--- src/rtl/i2s_tx_pkg.sv ---
// Shared audio constants and small helpers for the I2S transmitter.
package i2s_tx_pkg;

  // Sample/slot geometry shared with the tone generators.
  localparam int AUDIO_SAMPLE_W = 24;
  localparam int I2S_SLOT_W     = 32;
  localparam int I2S_BCLK_DIV   = 8;

  // LRCK level names: low selects the left slot, high the right slot.
  typedef enum logic {
    SLOT_LEFT  = 1'b0,
    SLOT_RIGHT = 1'b1
  } slot_e;

  // True when frame bit position n carries sample data (left or right),
  // false for the one-bit I2S delay slot and the zero padding.
  function automatic logic is_data_bit(input int n, input int sample_w, input int slot_w);
    return ((n >= 1) && (n <= sample_w)) ||
           ((n >= slot_w + 1) && (n <= slot_w + sample_w));
  endfunction

endpackage

--- src/rtl/i2s_tx_if.sv ---
// Ready/valid sample stream from a stereo producer into the I2S transmitter.
interface i2s_tx_if
  import i2s_tx_pkg::*;
#(
  parameter int SAMPLE_WIDTH = AUDIO_SAMPLE_W
);

  logic [SAMPLE_WIDTH-1:0] sample_l;
  logic [SAMPLE_WIDTH-1:0] sample_r;
  logic                    sample_valid;
  logic                    sample_ready;

  // Producer side (tone generator).
  modport master (
    output sample_l,
    output sample_r,
    output sample_valid,
    input  sample_ready
  );

  // Consumer side (transmitter).
  modport slave (
    input  sample_l,
    input  sample_r,
    input  sample_valid,
    output sample_ready
  );

endinterface

--- src/rtl/i2s_tx_bclk_div.sv ---
// Bit-clock generator: divides sys_clk into a 50% duty BCLK and reports
// the sys_clk cycle on which BCLK is about to rise or fall.
module i2s_tx_bclk_div
  import i2s_tx_pkg::*;
#(
  parameter int BCLK_DIV = I2S_BCLK_DIV
) (
  input  logic sys_clk,
  input  logic data_reset,
  output logic bclk_o,
  output logic rise_stb_o,
  output logic fall_stb_o
);

  localparam int DW = (BCLK_DIV > 1) ? $clog2(BCLK_DIV) : 1;

  logic [DW-1:0] div_cnt_q, div_cnt_d;
  logic          bclk_q, bclk_d;
  logic          wrap;

  // Half-period counter; BCLK toggles each time the counter wraps.
  always_comb begin
    wrap      = (div_cnt_q == DW'(BCLK_DIV - 1));
    div_cnt_d = wrap ? '0 : div_cnt_q + 1'b1;
    bclk_d    = wrap ? ~bclk_q : bclk_q;
  end

  // Divider state; reset leaves BCLK low at the start of a half-period.
  always_ff @(posedge sys_clk or posedge data_reset) begin
    if (data_reset) begin
      div_cnt_q <= '0;
      bclk_q    <= 1'b0;
    end else begin
      div_cnt_q <= div_cnt_d;
      bclk_q    <= bclk_d;
    end
  end

  assign bclk_o     = bclk_q;
  assign rise_stb_o = wrap && !bclk_q;
  assign fall_stb_o = wrap &&  bclk_q;

endmodule

--- src/rtl/i2s_tx.sv ---
// Philips I2S master transmitter: one-pair holding buffer with ready/valid
// intake, frame latch with underrun replay, and MSB-first serialisation
// of both channels one BCLK after each LRCK edge.
module i2s_tx
  import i2s_tx_pkg::*;
#(
  parameter int BCLK_DIV     = I2S_BCLK_DIV,
  parameter int SAMPLE_WIDTH = AUDIO_SAMPLE_W,
  parameter int SLOT_WIDTH   = I2S_SLOT_W
) (
  input  logic     sys_clk,
  input  logic     data_reset,
  i2s_tx_if.slave  snd,
  output logic     frame_tick,
  output logic     underrun,
  output logic     bclk,
  output logic     lrclk,
  output logic     sdata
);

  localparam int FRAME_BITS = 2 * SLOT_WIDTH;
  localparam int BCW        = $clog2(FRAME_BITS);
  localparam int SHW        = 2 * SAMPLE_WIDTH;

  // Geometry sanity: data must leave room for the I2S delay bit, and the
  // divider needs at least two cycles per half-period.
  if (SAMPLE_WIDTH >= SLOT_WIDTH) begin : g_bad_width
    $error("i2s_tx: SAMPLE_WIDTH (%0d) must be smaller than SLOT_WIDTH (%0d)",
           SAMPLE_WIDTH, SLOT_WIDTH);
  end
  if (BCLK_DIV < 2) begin : g_bad_div
    $error("i2s_tx: BCLK_DIV (%0d) must be at least 2", BCLK_DIV);
  end

  logic bclk_rise, bclk_fall;

  i2s_tx_bclk_div #(
    .BCLK_DIV (BCLK_DIV)
  ) u_bclk_div (
    .sys_clk    (sys_clk),
    .data_reset (data_reset),
    .bclk_o     (bclk),
    .rise_stb_o (bclk_rise),
    .fall_stb_o (bclk_fall)
  );

  logic [BCW-1:0]          bit_cnt_q, bit_cnt_d, bit_nxt;
  slot_e                   lrclk_q, lrclk_d;
  logic                    sdata_q, sdata_d;
  logic                    frame_tick_q, frame_tick_d;
  logic                    underrun_q, underrun_d;
  logic                    hold_full_q, hold_full_d;
  logic [SAMPLE_WIDTH-1:0] hold_l_q, hold_l_d;
  logic [SAMPLE_WIDTH-1:0] hold_r_q, hold_r_d;
  logic [SAMPLE_WIDTH-1:0] last_l_q, last_l_d;
  logic [SAMPLE_WIDTH-1:0] last_r_q, last_r_d;
  logic [SHW-1:0]          shifter_q, shifter_d;
  logic                    accept;

  // Bit sequencing, frame latch and holding-register handshake. The latch
  // looks at the holding state from before this cycle's write, so a pair
  // accepted on the latch cycle is kept for the following frame.
  always_comb begin
    bit_cnt_d    = bit_cnt_q;
    lrclk_d      = lrclk_q;
    sdata_d      = sdata_q;
    frame_tick_d = 1'b0;
    underrun_d   = 1'b0;
    hold_full_d  = hold_full_q;
    hold_l_d     = hold_l_q;
    hold_r_d     = hold_r_q;
    last_l_d     = last_l_q;
    last_r_d     = last_r_q;
    shifter_d    = shifter_q;

    accept  = snd.sample_valid && !hold_full_q;
    bit_nxt = (bit_cnt_q == BCW'(FRAME_BITS - 1)) ? '0 : bit_cnt_q + 1'b1;

    if (bclk_fall) begin
      bit_cnt_d = bit_nxt;
      lrclk_d   = (int'(bit_nxt) >= SLOT_WIDTH) ? SLOT_RIGHT : SLOT_LEFT;

      if (bit_nxt == '0) begin
        frame_tick_d = 1'b1;
        sdata_d      = 1'b0;
        if (hold_full_q) begin
          shifter_d   = {hold_l_q, hold_r_q};
          last_l_d    = hold_l_q;
          last_r_d    = hold_r_q;
          hold_full_d = 1'b0;
        end else begin
          shifter_d  = {last_l_q, last_r_q};
          underrun_d = 1'b1;
        end
      end else if (is_data_bit(int'(bit_nxt), SAMPLE_WIDTH, SLOT_WIDTH)) begin
        sdata_d   = shifter_q[SHW-1];
        shifter_d = {shifter_q[SHW-2:0], 1'b0};
      end else begin
        sdata_d = 1'b0;
      end
    end

    if (accept) begin
      hold_l_d    = snd.sample_l;
      hold_r_d    = snd.sample_r;
      hold_full_d = 1'b1;
    end
  end

  // State registers. data_reset arrives already release-synchronised from
  // the system reset controller; assertion aborts any frame in progress.
  always_ff @(posedge sys_clk or posedge data_reset) begin
    if (data_reset) begin
      bit_cnt_q    <= BCW'(FRAME_BITS - 1);
      lrclk_q      <= SLOT_LEFT;
      sdata_q      <= 1'b0;
      frame_tick_q <= 1'b0;
      underrun_q   <= 1'b0;
      hold_full_q  <= 1'b0;
      hold_l_q     <= '0;
      hold_r_q     <= '0;
      last_l_q     <= '0;
      last_r_q     <= '0;
      shifter_q    <= '0;
    end else begin
      bit_cnt_q    <= bit_cnt_d;
      lrclk_q      <= lrclk_d;
      sdata_q      <= sdata_d;
      frame_tick_q <= frame_tick_d;
      underrun_q   <= underrun_d;
      hold_full_q  <= hold_full_d;
      hold_l_q     <= hold_l_d;
      hold_r_q     <= hold_r_d;
      last_l_q     <= last_l_d;
      last_r_q     <= last_r_d;
      shifter_q    <= shifter_d;
    end
  end

  assign snd.sample_ready = !hold_full_q;
  assign frame_tick       = frame_tick_q;
  assign underrun         = underrun_q;
  assign lrclk            = lrclk_q;
  assign sdata            = sdata_q;

  // BCLK edges alternate, so a rise and a fall can never share a cycle.
  a_strobe_exclusive : assert property (
    @(posedge sys_clk) disable iff (data_reset) !(bclk_rise && bclk_fall)
  );

endmodule

--- src/flat_wrapper.sv ---
// flat-port wrapper written by rule: the top's interface ports become plain ports
module i2s_tx_flat import i2s_tx_pkg::*;
#(
  parameter int BCLK_DIV     = I2S_BCLK_DIV,
  parameter int SAMPLE_WIDTH = AUDIO_SAMPLE_W,
  parameter int SLOT_WIDTH   = I2S_SLOT_W
)
  (sys_clk, data_reset, frame_tick, underrun, bclk, lrclk, sdata, snd_sample_l, snd_sample_r, snd_sample_valid, snd_sample_ready);
  i2s_tx_if #(.SAMPLE_WIDTH(SAMPLE_WIDTH)) snd_i ();
  input  logic sys_clk;
  input  logic data_reset;
  output logic frame_tick;
  output logic underrun;
  output logic bclk;
  output logic lrclk;
  output logic sdata;
  input wire logic [$bits(snd_i.sample_l)-1:0] snd_sample_l;
  input wire logic [$bits(snd_i.sample_r)-1:0] snd_sample_r;
  input wire logic [$bits(snd_i.sample_valid)-1:0] snd_sample_valid;
  output wire logic [$bits(snd_i.sample_ready)-1:0] snd_sample_ready;
  assign snd_i.sample_l = snd_sample_l;
  assign snd_i.sample_r = snd_sample_r;
  assign snd_i.sample_valid = snd_sample_valid;
  assign snd_sample_ready = snd_i.sample_ready;
  i2s_tx #(.BCLK_DIV(BCLK_DIV), .SAMPLE_WIDTH(SAMPLE_WIDTH), .SLOT_WIDTH(SLOT_WIDTH)) u_core (.sys_clk(sys_clk), .data_reset(data_reset), .snd(snd_i), .frame_tick(frame_tick), .underrun(underrun), .bclk(bclk), .lrclk(lrclk), .sdata(sdata));
endmodule
--- config.mk ---
export PLATFORM = asap7
export DESIGN_NAME = i2s_tx_flat
export DESIGN_NICKNAME = d
export VERILOG_FILES = /design/src/rtl/i2s_tx_pkg.sv /design/src/rtl/i2s_tx_if.sv /design/src/rtl/i2s_tx_bclk_div.sv /design/src/rtl/i2s_tx.sv /design/src/flat_wrapper.sv
export SDC_FILE = /design/constraint.sdc
export NUM_CORES = 1
export LEC_CHECK = 0
export BUFFER_PORTS_ARGS = -buffer_cell BUFx2_ASAP7_75t_R
export CAP_MARGIN = 10
export CORE_MARGIN = 0.5
export CORE_UTILIZATION = 40
export CORNER = TC
export CTS_BUF_LIST = BUFx8_ASAP7_75t_R
export DETAILED_ROUTE_END_ITERATION = 10
export HOLD_SLACK_MARGIN = 6.0
export SYNTH_ARGS = -nofsm -noshare
export SYNTH_HDL_FRONTEND = slang
export SYNTH_SLANG_ARGS = --single-unit
--- constraint.sdc ---
# times in ps, capacitances in fF
create_clock -name sys_clk -period 668 [get_ports sys_clk]
set_input_delay 33.4 -clock sys_clk [delete_from_list [all_inputs] [get_ports sys_clk]]
set_output_delay 33.4 -clock sys_clk [all_outputs]
set_load 2 [all_outputs]
--- asap7_excerpts/config.mk ---
# From asap7/config.mk (excerpt)
# A value set with ?= is a default, which the design's own settings replace.
export DONT_USE_CELLS          = *x1p*_ASAP7* *xp*_ASAP7*
export DONT_USE_CELLS          += SDF* ICG*
export PLACE_DENSITY ?= 0.60
export MIN_ROUTING_LAYER       ?= M2
export MIN_CLK_ROUTING_LAYER   ?= M4
export MAX_ROUTING_LAYER       ?= M7
--- asap7_excerpts/tech.lef ---
# From asap7/lef/asap7_tech_1x_201209.lef (excerpt)
LAYER M1
  TYPE ROUTING ;
  DIRECTION VERTICAL ;
  PITCH 0.036 ;
  WIDTH 0.018 ;
END M1
LAYER M2
  TYPE ROUTING ;
  DIRECTION HORIZONTAL ;
  WIDTH 0.018 ;
  PITCH 0.045 0.036 ;
END M2
LAYER M3
  TYPE ROUTING ;
  DIRECTION VERTICAL ;
  PITCH 0.036 ;
  WIDTH 0.018 ;
END M3
LAYER M4
  TYPE ROUTING ;
  DIRECTION HORIZONTAL ;
  PITCH 0.048 ;
  WIDTH 0.024 ;
END M4
LAYER M5
  TYPE ROUTING ;
  DIRECTION VERTICAL ;
  PITCH 0.048 ;
  WIDTH 0.024 ;
END M5
LAYER M6
  TYPE ROUTING ;
  DIRECTION HORIZONTAL ;
  PITCH 0.064 ;
  WIDTH 0.032 ;
END M6
LAYER M7
  TYPE ROUTING ;
  DIRECTION VERTICAL ;
  PITCH 0.064 ;
  WIDTH 0.032 ;
  TYPE ROUTING ;
  DIRECTION VERTICAL ;
END M7
# From asap7/lef/asap7sc7p5t_28_R_1x_220121a.lef (excerpt)
SITE asap7sc7p5t
  CLASS CORE ;
  SIZE 0.054 BY 0.270 ;
END asap7sc7p5t
--- asap7_excerpts/setRC.tcl ---
# From asap7/setRC.tcl (excerpt)
# Resistance in kohm and capacitance in fF, per um of wire. Final timing uses extracted values instead.
set_layer_rc -layer M2 -resistance 4.62311E-02 -capacitance 1.84542E-01
set_layer_rc -layer M3 -resistance 3.63251E-02 -capacitance 1.53955E-01
set_layer_rc -layer M4 -resistance 2.03083E-02 -capacitance 1.89434E-01
set_layer_rc -layer M5 -resistance 1.93005E-02 -capacitance 1.71593E-01
set_layer_rc -layer M6 -resistance 1.18619E-02 -capacitance 1.76146E-01
set_layer_rc -layer M7 -resistance 1.25311E-02 -capacitance 1.47030E-01
set_wire_rc -signal -resistance 3.23151E-02 -capacitance 1.73323E-01
set_wire_rc -clock -resistance 5.13971E-02 -capacitance 1.44549E-01
--- asap7_excerpts/cells.lib ---
/* Excerpt of the cell library that the flow read, with its values unchanged. Cells: for some kinds
   of gate, the type with the most instances after synthesis of run 1. It also covers part of the
   worst setup path after layout of run 1. Some of that path's arcs have their delay table, in full.
   Further tables are examples, with their first few index points only. All files have the units and
   conditions of the first. Everything else is left out. */
/* asap7/lib/NLDM/asap7sc7p5t_AO_RVT_TT_nldm_211120.lib.gz */
library (asap7sc7p5t_AO_RVT_TT_nldm_211120) {
  delay_model : table_lookup;
  capacitive_load_unit (1,ff);
  leakage_power_unit : "1pW";
  time_unit : "1ps";
  voltage_unit : "1V";
  input_threshold_pct_fall : 50;
  input_threshold_pct_rise : 50;
  nom_temperature : 25;
  nom_voltage : 0.7;
  output_threshold_pct_fall : 50;
  output_threshold_pct_rise : 50;
  slew_lower_threshold_pct_fall : 10;
  slew_lower_threshold_pct_rise : 10;
  slew_upper_threshold_pct_fall : 90;
  slew_upper_threshold_pct_rise : 90;
  operating_conditions (PVT_0P7V_25C) {
    process : 1;
    temperature : 25;
    voltage : 0.7;
  }
  lu_table_template (delay_template_7x7_x1) {
    variable_1 : input_net_transition;
    variable_2 : total_output_net_capacitance;
  }
  power_lut_template (power_template_7x7_x1) {
    variable_1 : input_transition_time;
    variable_2 : total_output_net_capacitance;
  }
  cell (AOI21x1_ASAP7_75t_R) {
    area : 0.11664;
    leakage_power () {
      value : 126.959;
    }
    pin (Y) {
      direction : output;
      function : "(!A1 * !B) + (!A2 * !B)";
      timing () {
        related_pin : "A2";
        timing_sense : negative_unate;
        timing_type : combinational;
        cell_fall (delay_template_7x7_x1) {
          index_1 ("5, 10, 20, 40, 80, 160, 320");
          index_2 ("0.36, 0.72, 1.44, 2.88, 5.76, 11.52, 23.04");
          values ( \
            "6.73673, 7.811, 9.91174, 14.0489, 22.2616, 38.611, 71.2848", \
            "7.90629, 9.02455, 11.1392, 15.2868, 23.5011, 39.8788, 72.515", \
            "9.68339, 10.9649, 13.3614, 17.7008, 25.9404, 42.3269, 74.9015", \
            "12.2613, 13.8808, 16.7794, 21.8327, 30.7354, 47.1422, 79.8268", \
            "15.6422, 17.7701, 21.5903, 27.9274, 38.5339, 56.5924, 89.5696", \
            "19.6547, 22.5813, 27.8031, 36.315, 50.07, 71.9554, 108.557", \
            "24.397, 28.3656, 35.4219, 46.8271, 65.4933, 93.9671, 138.275" \
          );
        }
      }
      internal_power () {
        related_pin : "B";
        when : "(!A1 * !A2)";
        rise_power (power_template_7x7_x1) {
          index_1 ("5, 10");
          index_2 ("0.36, 0.72");
          values ( \
            "0.253657, 0.257604", \
            "0.247912, 0.252821" \
          );
        }
      }
    }
    pin (A1) {
      direction : input;
      capacitance : 1.11252;
    }
    pin (A2) {
      direction : input;
      capacitance : 0.963289;
    }
    pin (B) {
      direction : input;
      capacitance : 1.13437;
    }
  }
}
/* asap7/lib/NLDM/asap7sc7p5t_INVBUF_RVT_TT_nldm_220122.lib.gz */
library (asap7sc7p5t_INVBUF_RVT_TT_nldm_211120) {
  lu_table_template (delay_template_7x7_x1) {
    variable_1 : input_net_transition;
    variable_2 : total_output_net_capacitance;
  }
  cell (INVx2_ASAP7_75t_R) {
    area : 0.05832;
    pin (Y) {
      direction : output;
      function : "!A";
      timing () {
        related_pin : "A";
        timing_sense : negative_unate;
        timing_type : combinational;
        cell_rise (delay_template_7x7_x1) {
          index_1 ("5, 10, 20, 40, 80, 160, 320");
          index_2 ("1.44, 2.88, 5.76, 11.52, 23.04, 46.08, 92.16");
          values ( \
            "6.49347, 9.41474, 15.2047, 26.5584, 49.3146, 94.8683, 185.85", \
            "8.27935, 11.1874, 16.9408, 28.3718, 51.0889, 96.5722, 187.521", \
            "11.0707, 14.8192, 20.7805, 32.1129, 54.7735, 100.292, 191.147", \
            "14.8689, 20.0835, 27.8112, 39.6002, 62.1793, 107.58, 198.812", \
            "20.0249, 27.2426, 38.1003, 53.869, 77.4781, 122.866, 213.88", \
            "27.0267, 36.9854, 52.263, 74.0819, 105.708, 153.744, 243.782", \
            "36.7686, 50.5268, 71.2707, 101.886, 145.512, 209.626, 305.512" \
          );
        }
      }
    }
    pin (A) {
      direction : input;
      capacitance : 1.19281;
    }
  }
}
/* asap7/lib/NLDM/asap7sc7p5t_SEQ_RVT_TT_nldm_220123.lib */
library (asap7sc7p5t_SEQ_RVT_TT_nldm_220123) {
  power_lut_template (passive_power_template_7x1) {
    variable_1 : input_transition_time;
  }
  cell (DFFASRHQNx1_ASAP7_75t_R) {
    area : 0.37908;
    leakage_power () {
      value : 288.555;
    }
    pin (QN) {
      direction : output;
      function : "IQN";
    }
    pin (CLK) {
      direction : input;
      capacitance : 0.462899;
      internal_power () {
        when : "(!D * !RESETN * !SETN * !QN)";
        rise_power (passive_power_template_7x1) {
          index_1 ("5, 10");
          values ( \
            "0.267014, 0.264108" \
          );
        }
      }
    }
    pin (D) {
      direction : input;
      capacitance : 0.561679;
    }
    pin (RESETN) {
      direction : input;
      capacitance : 0.73979;
    }
    pin (SETN) {
      direction : input;
      capacitance : 1.07945;
    }
    ff (IQN,IQNN) {
      clear : "!SETN";
      clocked_on : "CLK";
      next_state : "!D";
      preset : "!RESETN";
    }
  }
}
/* asap7/lib/NLDM/asap7sc7p5t_SIMPLE_RVT_TT_nldm_211120.lib.gz */
library (asap7sc7p5t_SIMPLE_RVT_TT_nldm_211120) {
  lu_table_template (delay_template_7x7_x1) {
    variable_1 : input_net_transition;
    variable_2 : total_output_net_capacitance;
  }
  cell (AND2x2_ASAP7_75t_R) {
    area : 0.08748;
    leakage_power () {
      value : 149.786;
    }
    pin (Y) {
      direction : output;
      function : "(A * B)";
    }
    pin (A) {
      direction : input;
      capacitance : 0.483326;
    }
    pin (B) {
      direction : input;
      capacitance : 0.526322;
    }
  }
  cell (AND3x1_ASAP7_75t_R) {
    area : 0.08748;
    pin (Y) {
      direction : output;
      function : "(A * B * C)";
      timing () {
        related_pin : "A";
        timing_sense : positive_unate;
        timing_type : combinational;
        cell_rise (delay_template_7x7_x1) {
          index_1 ("5, 10, 20, 40, 80, 160, 320");
          index_2 ("0.72, 1.44, 2.88, 5.76, 11.52, 23.04, 46.08");
          values ( \
            "21.9032, 25.6856, 32.1542, 43.9193, 66.7778, 112.209, 202.934", \
            "23.199, 27.0287, 33.423, 45.264, 68.1175, 113.545, 204.27", \
            "26.0651, 29.7847, 36.242, 48.0587, 70.9473, 116.391, 207.117", \
            "30.938, 34.7693, 41.3084, 53.1461, 75.9972, 121.454, 212.187", \
            "37.527, 41.366, 47.9587, 60.032, 83.1851, 128.678, 219.423", \
            "46.8281, 50.8046, 57.4809, 69.4922, 92.6312, 138.593, 229.408", \
            "59.5596, 63.9331, 70.9588, 83.0421, 106.127, 151.84, 243.007" \
          );
        }
      }
    }
    pin (A) {
      direction : input;
      capacitance : 0.589755;
    }
    pin (B) {
      direction : input;
      capacitance : 0.553015;
    }
    pin (C) {
      direction : input;
      capacitance : 0.55229;
    }
  }
}
; ---- The excerpt's cells in the synthesized netlist of run 1
[synth_cells_by_type]
columns = cell_type, count, area_um2
row1 = DFFASRHQNx1, 159, 60.274
row2 = AOI21x1, 95, 11.081
row3 = AND2x2, 90, 7.873
row4 = AND3x1, 2, 0.175
row5 = types not in the excerpt (19), 292, 28.198
row6 = all cells, 638, 107.600

; ---- Slew, load and delay along the final worst setup path of run 1
; With extracted wires. A load is pins plus wire; the timer also models wire resistance, so a delay can differ from the table's value at that load.
[layout_path_start]
path_type = register -> register
launch_clock_arrival_ps = 65.5
[layout_arcs]
columns = cell_type, arc, edges, input_wire_delay_ps, input_transition_ps, output_load_fF, arc_delay_ps, out_arrival_ps
row1 = DFFASRHQNx1, CLK -> QN, rise -> fall, 0.0, 16.4, 17.10, 122.9, 188.4
row2 = INVx2, A -> Y, fall -> rise, 1.3, 137.4, 36.47, 123.1, 312.8
row3 = AND3x1, A -> Y, rise -> rise, 2.6, 187.8, 0.65, 48.6, 364.0
row4 = BUFx3, A -> Y, rise -> rise, 0.0, 15.8, 55.20, 86.7, 450.7
row5 = AOI21x1, A2 -> Y, rise -> fall, 8.9, 180.8, 0.70, 23.2, 482.8
[layout_path_end]
arrival_time_ps = 482.9
t_required_ps = 721.1
setup_slack_ps = 238.2

==> run_results.csv, run 1 <==
group,metric,value,unit
run_status,status,"finished clean",
clock_tree,cts.clk_slew.worst_paths,17,ps
worst_hold_path,min_to,"u_core.hold_r_q[12]$_DFFE_PP0P_",
power,switchingPower,0.138,mW
placement,dp_hpwl,1.11,mm
placement,port_buffers,56,
clock_tree,cts_resized,0,
setup_path,path_max_fanout,50,
sta,fin_skew,7.27,ps
sta,fmax,2.33,GHz
setup_path,worstPathArrival,483,ps
drt,dr_total_vias,7038,
final_layout,final_cell_mix,"DFFASRHQNx1, TIEHIx1, BUFx2, AOI21x1, AND2x2",
die,die_y,17.4,um
clock_tree,numCtsBuffers,17,
setup_path,worstReg2RegEnd,"u_core.last_r_q[9]$_DFFE_PP0P_",
drt,drt-wirelength-per-cell,1.75,um
sta,final_hold_viol_count,0,
setup_path,end_kind,"flip-flop",
clock_tree,cts_sinks,159,
setup_path,cp_cell_sequence,"INVx2 > AND3x1 > BUFx3 > AOI21x1",
final_layout,antenna_cells,0,
power,leakage,95.7,nW
worst_hold_path,hold_class,"input port to flip-flop",
power,peakVddDrop,1.55,mV
worst_hold_path,holdPathStages,3,
drt,ant_nets,0,
power,power_frac_comb,11.4,%
sta,finalSetupViolations,0,
setup_path,critPathKind,"flip-flop to flip-flop",
final_layout,syn2layout_area_growth,20.0,%
global_routing,grt_pass1_vias,6688,
logic_synthesis,yosys_register_bits,159,
power,pwr-share-seq,44.9,%
clock_tree,clock_latency,66,ps
setup_path,rrSetupSlack,238,ps
final_layout,num-fill-cells,1372,
final_layout,multi_input_comb_area,42.7,um2
setup_path,r2r.worst_path.cells,4,
power,intPower,0.327,mW
clock_tree,cts_tree,"built",
die,dieArea,303,um2
sta,holdWs,8.60,ps
power,p_clk_share,43.7,%
final_layout,drive_gt1_share,36.5,%
drt,drc,0,
logic_synthesis,yosysUniqueCellTypes,23,
sta,setup_slack,238,ps
logic_synthesis,syn_area_per_cell,0.169,um2
power,swShare,29.6,%
global_routing,gr-usage-all-layers,7.73,%
sta,max_slew_margin,9.25,%
die,dieWidth,17.4,um
sta,worstMarginPinSlew,290,ps
power,p_per_area,3600,nW/um2
drt,drtIter0Drc,139,
logic_synthesis,yosysWarningCount,1,
clock_tree,root_buffer,"BUFx8",
die,core.rowCount,60,
flow_run,max-cap-violations,0,
drt,drt_pass1_iterations,4,
drt,routed_wl,1.83,mm
worst_hold_path,hp-start,"snd_sample_r[12]",
setup_path,slowest_stage,"INVx2",
die,pin_count,57,
placement,place_inst,929,
logic_synthesis,synth-seq-area-share,56.0,%
clock_tree,htree_levels,4,
die,core,264,um2
setup_path,slowest_delay,123,ps
setup_path,crit_path_start_kind,"flip-flop",
placement,gp_congestion,0.521,
clock_tree,clk_path_buf_depth,2,
sta,rsz0062_at_grt,"false",
logic_synthesis,postSynthCellCount,638,
sta,finalCriticalPeriod,430,ps
global_routing,grt_max_degree,132,
final_layout,nets,964,
global_routing,grt_overflow,0,
placement,pre_cts_slack,239,ps
global_routing,grt_pass1_wl,3.09,mm
final_layout,area.sequential,60.3,um2
sta,tns,0,ps
final_layout,fin_cells,1045,
logic_synthesis,synth_area,108,um2
sta,fin_crit_sh,64.3,%
sta,slew_violations,0,
die,start_util,40.7,%
setup_path,r2r-start,"u_core.hold_full_q$_DFFE_PP0P_",
setup_path,crit_required,721,ps
drt,vias_per_cell,6.73,
[cells in the mapped netlist]
cell | count | share of area, %
AO21x1 | 48 | 3.9
AO32x1 | 48 | 5.2
DFFASRHQNx1 | 159 | 56
OAI21x1 | 5 | 0.54
OA21x2 | 50 | 4.7
NAND2x1 | 51 | 4.1
XNOR2x2 | 1 | 0.15
NOR2x1 | 5 | 0.41
AND2x4 | 10 | 1.4
TIEHIx1 | 1 | 0.041
AND2x2 | 90 | 7.3
OR3x1 | 6 | 0.49
OR4x1 | 2 | 0.19
BUFx6f | 4 | 0.54
BUFx12f | 1 | 0.24
AOI21x1 | 95 | 10
INVx1 | 8 | 0.33
OR5x1 | 1 | 0.11
XOR2x2 | 4 | 0.60
BUFx2 | 44 | 3.0
AND3x1 | 2 | 0.16
BUFx3 | 2 | 0.16
OR2x2 | 1 | 0.081
[power groups by stage]
stage | sequential, mW | combinational (mW) | clock [mW]
6_report | 0.209 | 0.0529 | 0.203
5_1_grt | 0.210 | 0.0564 | 0.216
4_1_cts | 0.209 | 0.0517 | 0.207
3_5_place_dp | 0.214 | 0.0445 | 0
3_3_place_gp | 0.214 | 0.0441 | 0
2_1_floorplan | 0.212 | 0.0365 | 0
[metal layers]
layer,wire (um),up-vias,GRT usage [%]
M1,-,2612,-
M2,760,4100,18.4
M3,936,280,15.9
M4,101,46,1.75
M5,30,0,1.83
M6,0,0,0
M7,0,-,0
[through the flow]
step / util (%) / instance area, um2 / power [mW]
floorplan: - / 115 / 0.248
global placement: 45.0 / 119 / 0.258
detailed placement: 45.0 / 119 / 0.258
CTS: 48.5 / 128 / 0.468
global route: 48.9 / 129 / 0.482
finish: 48.9 / 129 / 0.465
[area by class of cell]
| cell class | instances | area share, % |
|---|---|---|
| inverters | 8 | 0.316 |
| clock buffers | 19 | 2.57 |
| tie cells | 159 | 5.39 |
| well taps | 120 | 2.71 |
| flip-flops and latches | 159 | 46.7 |
| multi-input cells | 419 | 33.1 |
| repair buffers | 149 | 8.59 |
| clock inverters | 12 | 0.655 |
[worst max path at each step]
stage                                               from                              end  slack (ps)  cells past startpoint
after floorplan                               data_reset  u_core.bit_cnt_q[0]$_DFFE_PP1P_          21                      1
after global routing      u_core.hold_full_q$_DFFE_PP0P_   u_core.last_r_q[7]$_DFFE_PP0P_         214                      4
after CTS                 u_core.hold_full_q$_DFFE_PP0P_   u_core.last_r_q[9]$_DFFE_PP0P_         232                      4
after detailed placement  u_core.hold_full_q$_DFFE_PP0P_  u_core.last_r_q[14]$_DFFE_PP0P_         239                      4
final                     u_core.hold_full_q$_DFFE_PP0P_   u_core.last_r_q[9]$_DFFE_PP0P_         238                      4
after global placement    u_core.hold_full_q$_DFFE_PP0P_   u_core.last_l_q[0]$_DFFE_PP0P_         244                      4
[repair_timing]
action                                 CTS  global route
endpoints found under the hold margin   77            13
hold buffers                            72            13
setup buffers                            0             0
[cell families (layout without fill, tap and decap cells)]
kind of cell              after synthesis  count (layout)  share of synthesized area (%)
DFF                                   159             159                           56.0
xor gates and xnor gates                5               5                          0.745
buffers and inverters                  59             188                           4.25
and+or+nand+nor                       168             168                           14.3
AOI/OAI and AO/OA                     246             246                           24.7
other                                   1             159                         0.0407
[flip-flops by register name, indices dropped and copies added, names as in the netlist, 3 cells and up]
| signal | cells |
|---|---|
| u_core.bit_cnt_q | 6 |
| u_core.hold_l_q | 24 |
| u_core.hold_r_q | 24 |
| u_core.last_l_q | 24 |
| u_core.last_r_q | 24 |
| u_core.shifter_q | 48 |
| u_core.u_bclk_div.div_cnt_q | 3 |
[worst max-delay path, delay by kind of cell (launching register included)]
kind / cells / cell delay (ps)
AO/OA/AOI/OAI: 1 / 23
buffers and inverters: 2 / 210
flip-flops: 1 / 123
AND/OR/NAND/NOR: 1 / 49
No activity file was read; power rests on OpenSTA's default activity.
==> run 2, diff against run 1 <==
==> constraint.sdc (replaced) <==
# times in ps, capacitances in fF
create_clock -name sys_clk -period 352 [get_ports sys_clk]
set_input_delay 17.6 -clock sys_clk [delete_from_list [all_inputs] [get_ports sys_clk]]
set_output_delay 17.6 -clock sys_clk [all_outputs]
set_load 2 [all_outputs]
==> run 2 against run 1 <==
  * Core utilization is 1.8 points higher
  * Largest power group is now the clock network
  * Critical path depth up 1
  * Setup slack worse by 200 ps
  * Routed wire length grew 8.7%
  * Critical endpoint is now u_core.last_r_q[1]$_DFFE_PP0P_
  * Critical path type unchanged
  * Clock power grew 100%
  * Highest routed layer unchanged
  * Largest cell class unchanged
==> run_results.csv, run 2 (synthesized netlist as in run 1, its figures left out) <==
group,metric,value,unit
power,switchingPower,0.279,mW
setup_path,slowest_stage,"DFFASRHQNx1",
sta,worstMarginPinSlew,194,ps
die,dieArea,303,um2
run_status,status,"finished clean",
drt,ant_nets,0,
die,dieWidth,17.4,um
final_layout,multi_input_comb_area,42.7,um2
placement,gp_congestion,0.531,
setup_path,slowest_delay,78,ps
global_routing,grt_overflow,0,
placement,pre_cts_slack,48.0,ps
die,core,264,um2
sta,finalCriticalPeriod,312,ps
power,intPower,0.633,mW
power,swShare,30.6,%
global_routing,grt_pass1_wl,3.32,mm
final_layout,largest_reg_flops,48,
final_layout,num-fill-cells,1342,
drt,maxUsedRoutingLayer,"M5",
final_layout,syn2layout_area_growth,24.3,%
final_layout,antenna_cells,0,
global_routing,grt_max_degree,65,
setup_path,crit_family,"simple AND/OR/NAND/NOR gates",
drt,drt-m2-wl,803,um
final_layout,drive_gt1_share,40.0,%
placement,dp_hpwl,1.25,mm
drt,routed_wl,1.99,mm
setup_path,cp_cell_sequence,"OR4x1 > OR4x1 > BUFx6f > AND2x2 > AOI21x1",
die,core.rowCount,60,
power,finalPower,0.913,mW
sta,fin_skew,5.59,ps
drt,routed-wl-m3,1.04,mm
final_layout,nets,1016,
placement,port_buffers,56,
global_routing,gr-usage-all-layers,8.35,%
sta,max_slew_margin,39.5,%
die,pin_count,57,
drt,vias_per_cell,6.68,
setup_path,critPathKind,"flip-flop to flip-flop",
sta,tns,0,ps
clock_tree,cts_tree,"built",
sta,rsz0062_at_grt,"false",
power,pwr-share-seq,43.3,%
clock_tree,cts.clk_slew.worst_paths,19,ps
final_layout,fin_util,50.6,%
clock_tree,numCtsBuffers,17,
sta,holdWs,6.68,ps
power,peakVddDrop,3.23,mV
drt,drtIter0Drc,130,
setup_path,worstPathArrival,354,ps
power,power_frac_comb,12.1,%
drt,dr_total_vias,7330,
die,die_y,17.4,um
clock_tree,root_buffer,"BUFx8",
drt,dr_wl_m4,117,um
final_layout,area.sequential,60.3,um2
power,p_per_area,6820,nW/um2
setup_path,path_max_fanout,49,
sta,fin_crit_sh,88.6,%
setup_path,cpMostUsedCell,"OR4x1",
setup_path,path_buf_inv,1,
clock_tree,cts_setup_buffers,0,
drt,drt-wirelength-per-cell,1.81,um
clock_tree,htree_levels,4,
die,start_util,40.7,%
global_routing,grt_pass1_vias,6914,
power,p_clk_share,44.6,%
sta,setup_slack,40.1,ps
flow_run,max-cap-violations,0,
sta,slew_violations,0,
power,leakage,103,nW
drt,drc,0,
sta,fmax,3.21,GHz
clock_tree,clk_path_buf_depth,2,
final_layout,final_cell_mix,"BUFx2, DFFASRHQNx1, TIEHIx1, AOI21x1, AND2x2",
setup_path,end_kind,"flip-flop",
sta,finalSetupViolations,0,
clock_tree,cts_sinks,159,
setup_path,crit_path_start_kind,"flip-flop",
sta,final_hold_viol_count,0,
final_layout,regMostFlops,"u_core.shifter_q",
final_layout,final_common_cell,"BUFx2",
drt,drt_pass1_iterations,5,
clock_tree,clock_latency,66,ps
worst_hold_path,hold_class,"input port to asynchronous set/reset pin",
setup_path,crit_required,394,ps
-- run 2: cell types whose count changed in the layout (fill, tap and decap cells not counted) --
| cell | previous run | this run |
|---|---|---|
| BUFx2 | 141 | 180 |
| BUFx6f | 2 | 9 |
| BUFx3 | 6 | 12 |
| INVx5 | 1 | 5 |
| INVx2 | 5 | 2 |
| INVx4 | 3 | 1 |
| INVx3 | 4 | 5 |
| INVx6 | 0 | 1 |
-- run 2: path summary, 6_finish.rpt --
| path | from | end | slack, ps | cells past startpoint |
|---|---|---|---|---|
| worst max-delay path | u_core.u_bclk_div.div_cnt_q[0]$_DFF_PP0_ | u_core.last_r_q[1]$_DFFE_PP0P_ | 40 | 5 |
| worst max register to register | u_core.u_bclk_div.div_cnt_q[0]$_DFF_PP0_ | u_core.last_r_q[1]$_DFFE_PP0P_ | 40 | 5 |
| min in group sys_clk | snd_sample_r[16] | u_core.hold_r_q[16]$_DFFE_PP0P_ | 10 | 4 |
| max in group asynchronous | data_reset | u_core.hold_r_q[17]$_DFFE_PP0P_ | 200 | 5 |
| worst min-delay path | data_reset | u_core.hold_l_q[7]$_DFFE_PP0P_ | 7 | 4 |
| worst min register to register | u_core.shifter_q[11]$_DFFE_PP0P_ | u_core.shifter_q[11]$_DFFE_PP0P_ | 56 | 1 |
-- run 2: through the flow --
| step | cell area (um2) | std cells |
|---|---|---|
| finish | 134 | 1098 |
| global route | 134 | 1098 |
| CTS | 132 | 1078 |
| detailed placement | 120 | 942 |
| global placement | 120 | 942 |
| floorplan | 115 | 796 |
-- run 2: what timing repair did --
action,in CTS,in global routing
endpoints found under the hold margin,104,20
resized for setup,0,0
hold buffers,104,20
-- run 2: power groups by stage --
| stage | registers [mW] | clock network [mW] | logic (mW) |
|---|---|---|---|
| global route | 0.397 | 0.429 | 0.117 |
| floorplan | 0.401 | 0 | 0.0692 |
| detailed placement | 0.405 | 0 | 0.0859 |
| finish | 0.396 | 0.407 | 0.110 |
| global placement | 0.405 | 0 | 0.0849 |
| CTS | 0.396 | 0.412 | 0.106 |
-- run 2: worst min-delay path, cell delays in order --
cell	delay [ps]
BUFx2	15
BUFx2	17
BUFx2	20
INVx4	42
-- run 2: cell type report --
type	count	share of cell area, %
inverters	8	0.305
clock inverters	13	0.818
tie cells	159	5.20
flip-flops and latches	159	45.1
well taps	120	2.62
multi-input cells	419	31.9
repair buffers	201	11.6
clock buffers	19	2.49
-- run 2: routing by layer --
metal  vias to the layer above  GRT usage (%)
M1                        2717              -
M3                         328           17.1
M4                          44           2.26
M7                           -              0
M5                           0           1.48
M6                           0              0
M2                        4241           20.1
==> run 3, diff against run 2 <==
--- a/config.mk
+++ b/config.mk
@@ -15,4 +15,6 @@
 export HOLD_SLACK_MARGIN = 6.0
 export SYNTH_ARGS = -nofsm -noshare
 export SYNTH_HDL_FRONTEND = slang
+export SYNTH_HIERARCHICAL = 1
+export SYNTH_MINIMUM_KEEP_SIZE = 0
 export SYNTH_SLANG_ARGS = --single-unit
==> run 3 against run 2 <==
  * Clock skew shrank 0.85 ps
  * Final area rose by 7.7%
  * Global-route usage up 0.12 points
  * First-iteration DRC count down 33%
  * Non-clock buffer count up 17
  * Flip-flop and latch count stayed put
  * Critical path depth rose by 2
  * Core utilization up 0.11 points
  * Routed wire length rose by 8.3%
  * Sequential power barely moved
  * Die area up 7.6%
  * Synthesized cell count grew 16%
  * Highest routed layer unchanged
==> run_results.csv, run 3 <==
group,metric,value,unit
sta,max_slew_margin,45.5,%
clock_tree,numCtsBuffers,17,
sta,worstMarginPinSlew,174,ps
clock_tree,cts.clk_slew.worst_paths,19,ps
drt,routed_wl,2.16,mm
sta,fin_skew,4.74,ps
drt,dr_total_vias,7862,
die,die_y,18.0,um
placement,pre_cts_slack,30.9,ps
final_layout,syn2layout_area_growth,23.9,%
setup_path,slowest_stage,"DFFASRHQNx1",
logic_synthesis,syn_area_per_cell,0.157,um2
clock_tree,cts_resized,0,
drt,drt_pass1_iterations,2,
final_layout,regMostFlops,"u_core/shifter_q",
sta,finalSetupViolations,0,
power,pwr-share-seq,42.6,%
setup_path,end_kind,"flip-flop",
power,peakVddDrop,2.76,mV
die,dieWidth,18.0,um
sta,holdWs,8.45,ps
global_routing,grt_pass1_wl,3.56,mm
sta,rsz0062_at_grt,"false",
global_routing,grt_overflow,0,
global_routing,grt_pass1_vias,7465,
setup_path,crit_required,396,ps
clock_tree,cts_sinks,159,
clock_tree,cts_setup_buffers,0,
final_layout,fin_util,50.7,%
setup_path,crit_path_start_kind,"flip-flop",
sta,finalCriticalPeriod,323,ps
power,power_frac_comb,12.5,%
sta,fin_crit_sh,91.8,%
die,core,284,um2
power,p_clk_share,44.9,%
sta,setup_slack,28.9,ps
die,dieArea,326,um2
clock_tree,htree_levels,4,
power,swShare,31.9,%
run_status,status,"finished clean",
logic_synthesis,synth_area,116,um2
power,switchingPower,0.295,mW
drt,drt-wirelength-per-cell,1.78,um
die,pin_count,57,
sta,final_hold_viol_count,0,
drt,dr_wl_m4,117,um
drt,ant_nets,0,
setup_path,cp_cell_sequence,"OR3x2 > NOR2x1 > INVx2 > OR4x1 > BUFx6f > AND2x2 > AOI21x1",
setup_path,path_buf_inv,2,
logic_synthesis,yosysWarningCount,34,
drt,drt-m2-wl,897,um
drt,routed-wl-m3,1.11,mm
clock_tree,clock_latency,64,ps
setup_path,crit_family,"simple AND/OR/NAND/NOR gates",
worst_hold_path,hold_class,"input port to flip-flop",
final_layout,final_common_cell,"BUFx2",
placement,gp_congestion,0.528,
placement,port_buffers,56,
die,core.rowCount,62,
global_routing,grt_max_degree,61,
sta,tns,0,ps
placement,dp_hpwl,1.29,mm
final_layout,final_cell_mix,"BUFx2, DFFASRHQNx1, TIEHIx1, AND2x2, OA21x2",
final_layout,drive_gt1_share,46.7,%
setup_path,critPathKind,"flip-flop to flip-flop",
setup_path,slowest_delay,71,ps
clock_tree,root_buffer,"BUFx8",
power,p_per_area,6430,nW/um2
flow_run,max-cap-violations,0,
global_routing,gr-usage-all-layers,8.47,%
power,leakage,118,nW
final_layout,nets,1128,
setup_path,rrSetupSlack,29,ps
sta,fmax,3.10,GHz
clock_tree,cts_hold_buf,113,
power,intPower,0.631,mW
setup_path,worstPathArrival,367,ps
final_layout,largest_reg_flops,48,
clock_tree,clk_path_buf_depth,2,
drt,drc,0,
die,start_util,41.0,%
final_layout,fin_cells,1214,
clock_tree,cts_tree,"built",
drt,drtIter0Drc,87,
final_layout,antenna_cells,0,
placement,place_inst,1047,
drt,vias_per_cell,6.48,
logic_synthesis,postSynthCellCount,741,
setup_path,path_max_fanout,30,
sta,slew_violations,0,
==> run 3: layer usage <==
| metal | up-vias | share of wire (%) | global-route usage, % |
|---|---|---|---|
| M2 | 4539 | 42 | 20.5 |
| M1 | 2982 | - | - |
| M7 | - | 0 | 0 |
| M6 | 0 | 0 | 0 |
| M4 | 47 | 5.4 | 1.88 |
| M5 | 0 | 1.4 | 1.49 |
| M3 | 294 | 52 | 17.6 |
==> run 3: through the flow <==
stage               total power [mW]  area [um2]
floorplan                      0.471         123
global placement               0.492         129
detailed placement             0.492         129
CTS                            0.928         142
global route                   0.956         144
finish                         0.926         144
==> run 3: path summary, 6_finish.rpt <==
kind / endpoint / from / cells after the start
max in group asynchronous: u_core/last_l_q[22]$_DFFE_PP0P_ / data_reset / 5
max reg2reg: u_core/last_l_q[17]$_DFFE_PP0P_ / u_core/u_bclk_div/div_cnt_q[1]$_DFF_PP0_ / 7
min reg2reg: u_core/lrclk$_DFFE_PP0P_ / u_core/lrclk$_DFFE_PP0P_ / 1
max: u_core/last_l_q[17]$_DFFE_PP0P_ / u_core/u_bclk_div/div_cnt_q[1]$_DFF_PP0_ / 7
min in group asynchronous: u_core/u_bclk_div/div_cnt_q[0]$_DFF_PP0_ / data_reset / 5
min: u_core/hold_r_q[14]$_DFFE_PP0P_ / snd_sample_r[14] / 4
==> run 3: cell type report <==
type	instances	area (um2)
tap	124	3.62
clock buffer	18	3.15
fill	1507	140
tie	159	6.95
timing repair buffer	218	17.2
multi-input combinational	511	50.5
clock inverter	14	1.75
inverter	11	0.569
sequential	159	60.3
==> run 3: power by group through the flow <==
stage	sequential, mW	combinational, mW	clock [mW]
2_1_floorplan	0.401	0.0701	0
3_3_place_gp	0.405	0.0870	0
3_5_place_dp	0.405	0.0872	0
4_1_cts	0.395	0.111	0.422
5_1_grt	0.396	0.123	0.437
6_report	0.395	0.115	0.416
==> run 3: tightest hold or removal path, delay by kind of cell <==
family,cells,cell delay (ps)
AOI/OAI and AO/OA,1,22
buffers and inverters,3,49
